`src/rtl/dequantizer_array.sv`:
```
// dequantizer_array: N-lane signed-level to FP32 power-of-two dequantizer with a
// 2-stage valid/ready pipeline, per-lane bypass, sticky saturation flags and a beat counter.
module dequantizer_array #(
    parameter int NUM_LANES = 4,
    parameter int LEVEL_W   = 8,
    parameter int CNT_W     = 16
) (
    input  logic                           clk,
    input  logic                           rst_n,
    input  logic                           cfg_load_i,
    input  logic [7:0]                     scale_exp_i,
    input  logic                           in_valid_i,
    output logic                           in_ready_o,
    input  logic [NUM_LANES*LEVEL_W-1:0]   level_i,
    input  logic [NUM_LANES-1:0]           is_weight_i,
    output logic                           out_valid_o,
    input  logic                           out_ready_i,
    output logic [NUM_LANES*32-1:0]        weight_fp_o,
    output logic                           sat_ovf_o,
    output logic                           sat_unf_o,
    output logic [CNT_W-1:0]               beat_count_o
);
    localparam int LZ_W = $clog2(LEVEL_W + 1);

    logic [7:0]                            scale_q, s1_scale_q;
    logic                                  s1_valid_q, out_valid_q, sat_ovf_q, sat_unf_q;
    logic [NUM_LANES-1:0]                  s1_sign_q, s1_byp_q, sign_d, ovf_d, unf_d;
    logic [NUM_LANES-1:0][LEVEL_W-1:0]     s1_mag_q, mag_d;
    logic [NUM_LANES-1:0][LZ_W-1:0]        s1_lz_q, lz_d;
    logic [NUM_LANES*32-1:0]               weight_q, weight_d;
    logic [CNT_W-1:0]                      cnt_q;
    logic                                  adv2;

    assign adv2         = !out_valid_q || out_ready_i;
    assign in_ready_o   = !s1_valid_q || adv2;
    assign out_valid_o  = out_valid_q;
    assign weight_fp_o  = weight_q;
    assign sat_ovf_o    = sat_ovf_q;
    assign sat_unf_o    = sat_unf_q;
    assign beat_count_o = cnt_q;

    for (genvar l = 0; l < NUM_LANES; l++) begin : g_lane
        logic [LEVEL_W-1:0] lvl, slvl;
        logic [LZ_W-1:0]    lz;
        logic signed [10:0] e;
        logic [22:0]        mant;
        logic               zero;
        assign lvl       = level_i[l*LEVEL_W +: LEVEL_W];
        assign sign_d[l] = lvl[LEVEL_W-1];
        assign mag_d[l]  = lvl[LEVEL_W-1] ? -lvl : lvl;
        always_comb begin
            lz = LZ_W'(LEVEL_W);
            for (int i = 0; i < LEVEL_W; i++)
                if (mag_d[l][i]) lz = LZ_W'(LEVEL_W - 1 - i);
        end
        assign lz_d[l] = lz;
        // e = (LEVEL_W-1-lz) + scale + 127, scale sign-extended into 11 bits
        assign e    = 11'(LEVEL_W + 126) - 11'(s1_lz_q[l]) + 11'($signed(s1_scale_q));
        assign mant = 23'(({s1_mag_q[l], 23'd0} << (s1_lz_q[l] + 1'b1)) >> LEVEL_W);
        assign slvl = s1_sign_q[l] ? -s1_mag_q[l] : s1_mag_q[l];
        assign zero = s1_mag_q[l] == '0;
        assign ovf_d[l] = !s1_byp_q[l] && !zero && e >= 11'sd255;
        assign unf_d[l] = !s1_byp_q[l] && !zero && e <= 11'sd0;
        assign weight_d[l*32 +: 32] =
            s1_byp_q[l] ? {{(32-LEVEL_W){slvl[LEVEL_W-1]}}, slvl} :
            zero        ? 32'h0 :
            ovf_d[l]    ? {s1_sign_q[l], 8'hFF, 23'h0} :
            unf_d[l]    ? {s1_sign_q[l], 31'h0} :
                          {s1_sign_q[l], e[7:0], mant};
    end

    always_ff @(posedge clk or negedge rst_n) begin
        if (!rst_n) begin
            scale_q     <= '0;
            s1_valid_q  <= 1'b0;
            s1_scale_q  <= '0;
            s1_sign_q   <= '0;
            s1_byp_q    <= '0;
            s1_mag_q    <= '0;
            s1_lz_q     <= '0;
            out_valid_q <= 1'b0;
            weight_q    <= '0;
            sat_ovf_q   <= 1'b0;
            sat_unf_q   <= 1'b0;
            cnt_q       <= '0;
        end else begin
            if (cfg_load_i) scale_q <= scale_exp_i;
            if (in_ready_o) s1_valid_q <= in_valid_i;
            if (in_ready_o && in_valid_i) begin
                s1_scale_q <= scale_q;
                s1_sign_q  <= sign_d;
                s1_byp_q   <= ~is_weight_i;
                s1_mag_q   <= mag_d;
                s1_lz_q    <= lz_d;
            end
            if (adv2) out_valid_q <= s1_valid_q;
            if (adv2 && s1_valid_q) begin
                weight_q  <= weight_d;
                sat_ovf_q <= sat_ovf_q || (|ovf_d);
                sat_unf_q <= sat_unf_q || (|unf_d);
            end
            if (out_valid_q && out_ready_i) cnt_q <= cnt_q + 1'b1;
        end
    end
endmodule

```
`config.mk`:
```
export PLATFORM = asap7
export DESIGN_NAME = dequantizer_array
export DESIGN_NICKNAME = d
export VERILOG_FILES = /design/src/rtl/dequantizer_array.sv
export SDC_FILE = /design/constraint.sdc
export NUM_CORES = 1
export LEC_CHECK = 0
export ABC_AREA = 1
export BUFFER_PORTS_ARGS = -buffer_cell BUFx2_ASAP7_75t_R
export CORE_ASPECT_RATIO = 1.1
export CORE_MARGIN = 1
export CORE_UTILIZATION = 25
export CORNER = BC
export CTS_CLUSTER_SIZE = 8
export DETAILED_ROUTE_END_ITERATION = 8
export PLACE_DENSITY_LB_ADDON = 0.3
export SLEW_MARGIN = 20
export SYNTH_ARGS = -nofsm -noshare
export SYNTH_HDL_FRONTEND = slang
export SYNTH_SLANG_ARGS = --single-unit
```
`constraint.sdc`:
```
# times in ps, capacitances in fF
create_clock -name clk -period 430 [get_ports clk]
set_clock_uncertainty 15 [all_clocks]
set_input_delay 21.5 -clock clk [delete_from_list [all_inputs] [get_ports clk]]
set_output_delay 21.5 -clock clk [all_outputs]
set_load 2 [all_outputs]
```
==> results.yml, run 1 <==
critical_path:
  path_max_fanout: 7
  slowest_delay_ps: 53
  crit_path_start: "s1_lz_q[12]$_DFFE_PN0P_"
  ff2ff_setup_slack_ps: 23
  worstReg2RegEnd: "weight_fp_o[113]$_DFFE_PN0P_"
  path_cells: "NOR2x1 -> AND2x2 -> NOR2x1 -> INVx1 -> FAx1 -> FAx1 -> BUFx3 -> AND3x1 -> NAND3x1 -> NOR2x1 -> NAND2x1 -> OAI21x1 -> AND2x2 -> NOR2x1 -> NAND2x1 -> AOI21x1"
  end_kind: "flip-flop"
  worstPathArrival_ps: 437
  required_ps: 461
  cp-start-kind: "flip-flop"
  critPathKind: "flip-flop to flip-flop"
  worstRegToRegCells: 16
  crit-reg2reg-launch: "s1_lz_q[12]$_DFFE_PN0P_"
  crit_top_cell: "NOR2x1"
  cp_slowest_cell: "FAx1"
synthesis:
  synth.distinct_cells: 40
  synthTopCellsByArea: "DFFASRHQNx1 36%, XOR2x2 8.2%, NOR2x1 7.5%"
  synth_comb_area_leader: "compound AO/OA/AOI/OAI gates"
  synth-async-reset-ratio_pct: 100
  synth-seq-cells: 192
  synth_top_area_cell: "DFFASRHQNx1"
  ys_seq_area_share_pct: 36.4
  synth_xor_area_share_pct: 8.91
  yosys.area_share.simple_pct: 20.6
  syn_area_um2: 200
  synth_common_cells: "288 x INVx1, 192 x DFFASRHQNx1, 171 x NOR2x1, 144 x AO21x1, 107 x NAND2x1"
  ys.flop_type: "DFFASRHQNx1"
  yosysTopAreaCellShare_pct: 36.4
  synthAdderAreaFrac_pct: 0.882
  synth.most_common_cell: "INVx1"
  syn-instance-count: 1561
  ys_warn_count: 1
  syn_area_per_cell_um2: 0.128
  synth_compound_area_share_pct: 23.6
timing:
  slew_violations: 0
  period_needed_ps: 407
  fin_crit_sh_pct: 94.5
  worst_slew_pin_slew_ps: 184
  fmax_ghz: 2.46
  fin_tns_setup_ps: 0
  setup_viol: 0
  hold_violations: 2
  slew_headroom_pct: 42.6
  whs_ps: -4.40
  rsz0062_at_grt: "false"
cts:
  cts.htree.levels: 4
  clkLatencyLatePin_ps: 64
  numCtsBuffers: 17
  clkTransAtPathRegs_ps: 12
  clock-root-buffer: "BUFx8"
  cts_buffer_depth: 2
  cts_tree: "built"
  cts_sinks: 192
floorplanning:
  die_y_um: 31.7
  io_pins: 197
  initial_core_util_pct: 25.3
  rows: 109
  core-area_um2: 791
  die-area_um2: 917
  die_width_um: 29.0
power:
  p_per_area_nw_per_um2: 12700
  peakVddDrop_uv: 4730
  leakagePower_nw: 129
global_routing:
  grt_pass1_wl_um: 7860
  overflow: 0
  grt_use_total_pct: 6.79
  grt_max_degree: 68
  grt_pass1_vias: 14181
job:
  maxCapViolCount: 0
layout:
  num-fill-cells: 3883
  antenna_cells: 0
  drive_gt1_share_pct: 33.1
  areaGrowthSynthToFinish_pct: 23.9
  finalNetCount: 2148
placed_design:
  port_buffers: 196
  dp_hpwl_um: 4050
  globalplace.congestion: 0.571
status:
  run_status: "finished, violations left"
  violations: "negative hold slack"
detailed_routing:
  dr.pass1.iters: 4
  wl_per_cell_um: 2.15
  via_per_inst: 6.27
  vias: 14893
  drtIter0Drc: 231
  drt_wl_total_um: 5120
  ant_nets: 0
  drc: 0
hold_path:
  hp-class: "primary input to async pin"
==> metal layers <==
layer	track usage (%)	part of all wire (%)	vias up	wire length, um
M1	-	-	5788	-
M2	15.9	42	8440	2150
M3	13.7	49	530	2500
M4	1.94	6.7	135	341
M5	1.47	2.6	0	133
M6	0	0	0	0
M7	0	0	-	0
==> what timing repair did <==
action | in CTS | in global routing
endpoints found under the setup margin | 0 | 15
gates resized for setup | 0 | 0
endpoints found under the hold margin | 106 | 0
setup buffers | 0 | 3
hold buffers | 173 | 0
==> how the worst max path moves through the flow <==
stage,endpoint,slack (ps),cells past startpoint
final,weight_fp_o[113]$_DFFE_PN0P_,23,16
after global routing,weight_fp_o[118]$_DFFE_PN0P_,5,17
after CTS,weight_fp_o[124]$_DFFE_PN0P_,3,16
after detailed placement,weight_fp_o[124]$_DFFE_PN0P_,8,16
after global placement,weight_fp_o[120]$_DFFE_PN0P_,13,16
after floorplan,weight_fp_o[16]$_DFFE_PN0P_,25,15
==> sequential cells by signal, summed over array words and instances (netlist names), 4 cells and up <==
register / flops
beat_count_o: 16
s1_byp_q: 4
s1_lz_q: 16
s1_mag_q: 32
s1_scale_q: 8
s1_sign_q: 4
scale_q: 8
weight_fp_o: 100
==> power breakdown <==
part	internal (mW)	leakage, nW	switching, mW	total [mW]
clock network	0.397	6.74	0.318	0.715
registers	0.774	21.8	0.129	0.903
logic	0.681	100	0.838	1.52
total	1.85	129	1.28	3.14
==> layout by cell type (no fill, tap or decap), drive strengths merged, types with 60 or more instances in the layout <==
cell type | synthesis | final
TIEHI | 1 | 192
NAND2 | 114 | 114
OAI21 | 75 | 75
INV | 296 | 308
XOR2 | 102 | 102
BUF | 80 | 418
NOR2 | 177 | 177
AO21 | 144 | 144
AND2 | 60 | 60
AOI21 | 77 | 77
DFFASRHQN | 192 | 192
==> area by class of cell <==
class	instances	area, um2	share of cell area [%]
tie cells	192	8.40	3.39
inverters	296	13.2	5.31
clock buffers	18	5.54	2.24
well taps	273	7.96	3.21
multi-input cells	992	108	43.6
repair buffers	400	30.0	12.1
clock inverters	14	1.85	0.747
flip-flops and latches	192	72.8	29.4
==> through the flow <==
step	power (mW)	std cells	cell area, um2	setup WS [ps]	utilization [%]
after global placement	2.40	2169	227	12.6	28.7
after CTS	3.16	2374	247	2.95	31.3
after global routing	3.26	2377	248	5.41	31.3
final	3.14	2377	248	23.5	31.3
after floorplan	2.08	1752	208	24.8	-
after detailed placement	2.40	2169	227	8.42	28.7
==> critical path, delay by kind of cell, from the launching register on <==
kind                     cells  cell delay [ps]
AO/OA/AOI/OAI                2               20
adder cells (fa/ha/maj)      2               88
buffers and inverters        2               45
flip-flops                   1               53
AND/OR/NAND/NOR             10              166
==> cell families (layout without fill, tap and decap cells) <==
kind of cell / count (synthesis) / count (layout)
compound gates: 435 / 435
xor+xnor: 111 / 111
fa+ha+maj: 9 / 9
buf+inv: 376 / 728
flops: 192 / 192
other cells: 1 / 192
simple gates: 437 / 437
Power figures use the tool's default switching activity.
==> inputs of run 2 (changes only) <==
Settings changed: REMOVE_ABC_BUFFERS set to 1.
==> results.yml, run 2 (synthesized netlist as in run 1, its figures left out) <==
timing:
  fmax_ghz: 2.43
  hold_violations: 0
  whs_ps: 1.10
  period_needed_ps: 411
  worst_slew_pin_slew_ps: 177
  rsz0062_at_grt: "false"
  setup_viol: 0
  fin_crit_sh_pct: 95.5
  slew_violations: 0
  slew_headroom_pct: 44.6
critical_path:
  cp-start-kind: "flip-flop"
  critPathKind: "flip-flop to flip-flop"
  worstPathArrival_ps: 442
  worst-path-buf-inv: 2
  cp_slowest_cell: "DFFASRHQNx1"
  slowest_delay_ps: 59
  path_max_fanout: 9
  crit_family: "simple AND/OR/NAND/NOR gates"
  end_kind: "flip-flop"
  path_cells: "NOR2x2 -> NOR2x1 -> FAx1 -> FAx1 -> INVx1 -> NAND2x1 -> OAI21x1 -> XOR2x2 -> NOR2x2 -> NAND3x1 -> INVx2 -> AOI21x1 -> NAND3x2 -> OAI21x1"
  ff2ff_setup_slack_ps: 19
  required_ps: 462
power:
  peakVddDrop_uv: 4540
  leakagePower_nw: 128
  pwr-share-clk_pct: 22.8
  p_comb_share_pct: 48.4
  pwr-share-seq_pct: 28.8
  switchingPower_mw: 1.27
  p_per_area_nw_per_um2: 12600
  swShare_pct: 40.5
  power.internal_mw: 1.86
floorplanning:
  io_pins: 197
  die_width_um: 29.0
  initial_core_util_pct: 25.3
  die_y_um: 31.7
  core-area_um2: 791
  rows: 109
  die-area_um2: 917
layout:
  drive_gt1_share_pct: 33.1
  multi_input_area_um2: 108
  largest_register_ffs: 100
  num-fill-cells: 3899
  final_common_cell: "BUFx2"
  final_util_pct: 31.3
  regArea_um2: 72.8
  mostFrequentLayoutCells: "371 x BUFx2, 286 x INVx1, 192 x DFFASRHQNx1, 192 x TIEHIx1, 170 x NOR2x1"
  areaGrowthSynthToFinish_pct: 23.8
  finalNetCount: 2147
  antenna_cells: 0
detailed_routing:
  dr.pass1.iters: 4
  wl_m2_um: 2050
  via_per_inst: 6.19
  drc: 0
  wl_per_cell_um: 2.09
  vias: 14696
  ant_nets: 0
  drtIter0Drc: 238
  drt_wl_total_um: 4970
  m4WireLength_um: 292
  m3WireLength_um: 2500
placed_design:
  port_buffers: 196
  globalplace.congestion: 0.555
  dp_hpwl_um: 3890
cts:
  clkLatencyLatePin_ps: 64
  cts_sinks: 192
  cts.htree.levels: 4
  cts_tree: "built"
  post_cts_resized: 0
  clkTransAtPathRegs_ps: 11
  clock-root-buffer: "BUFx8"
  cts_buffer_depth: 2
  numCtsBuffers: 17
hold_path:
  hp-class: "primary input to async pin"
status:
  run_status: "complete, no violations"
global_routing:
  overflow: 0
  grt_pass1_wl_um: 7590
  grt_max_degree: 84
  grt_use_total_pct: 6.59
  grt_pass1_vias: 14055
job:
  maxCapViolCount: 0
-- run 2: area by class of cell --
cell class,instances,share of cell area [%]
Inverter,296,5.32
Tap cell,273,3.22
Clock inverter,11,0.736
Timing Repair Buffer,399,12.0
Tie cell,192,3.39
Sequential cell,192,29.4
Multi-Input combinational cell,992,43.6
Clock buffer,20,2.31
-- run 2: per-stage QoR --
step	power (mW)	cell area [um2]	worst slack (ps)	TNS, ps	std cells
after CTS	3.15	247	3.65	0	2373
after global placement	2.39	227	12.5	0	2167
after floorplan	2.06	202	-247	-14384	1672
after global routing	3.26	248	3.05	0	2375
after detailed placement	2.39	227	6.89	0	2167
final	3.12	248	19.3	0	2375
-- run 2: power by group through the flow --
stage               clock network [mW]  logic [mW]  registers (mW)
floorplan                            0        1.16           0.904
global placement                     0        1.48           0.914
detailed placement                   0        1.48           0.913
CTS                              0.727        1.53           0.902
global route                     0.750        1.59           0.911
finish                           0.712        1.51           0.900
-- run 2: final timing paths --
path,startpoint,to,depth (start not counted)
setup / recovery,s1_lz_q[1]$_DFFE_PN0P_,weight_fp_o[21]$_DFFE_PN0P_,14
hold / removal,rst_n,weight_fp_o[15]$_DFFE_PN0P_,5
setup reg to reg,s1_lz_q[1]$_DFFE_PN0P_,weight_fp_o[21]$_DFFE_PN0P_,14
hold reg to reg,weight_fp_o[58]$_DFFE_PN0P_,weight_fp_o[58]$_DFFE_PN0P_,1
max in group asynchronous,rst_n,s1_lz_q[4]$_DFFE_PN0P_,6
min in group clk,cfg_load_i,scale_q[0]$_DFFE_PN0P_,4
-- run 2: worst min-delay path: cells and delay by family --
kind | cells | cell delay (ps)
buffers and inverters | 5 | 83
-- run 2: timing repair --
item / in CTS / in global routing
hold buffers: 175 / 0
hold endpoints to repair: 158 / 0
setup buffers: 0 / 2
setup endpoints to repair: 0 / 10
-- run 2: layer usage --
| layer | share of wire, % | track usage, % | up-vias |
|---|---|---|---|
| M3 | 50 | 13.7 | 520 |
| M7 | 0 | 0 | - |
| M5 | 2.5 | 1.51 | 0 |
| M2 | 41 | 14.9 | 8263 |
| M6 | 0 | 0 | 0 |
| M1 | - | - | 5786 |
| M4 | 5.9 | 1.92 | 127 |
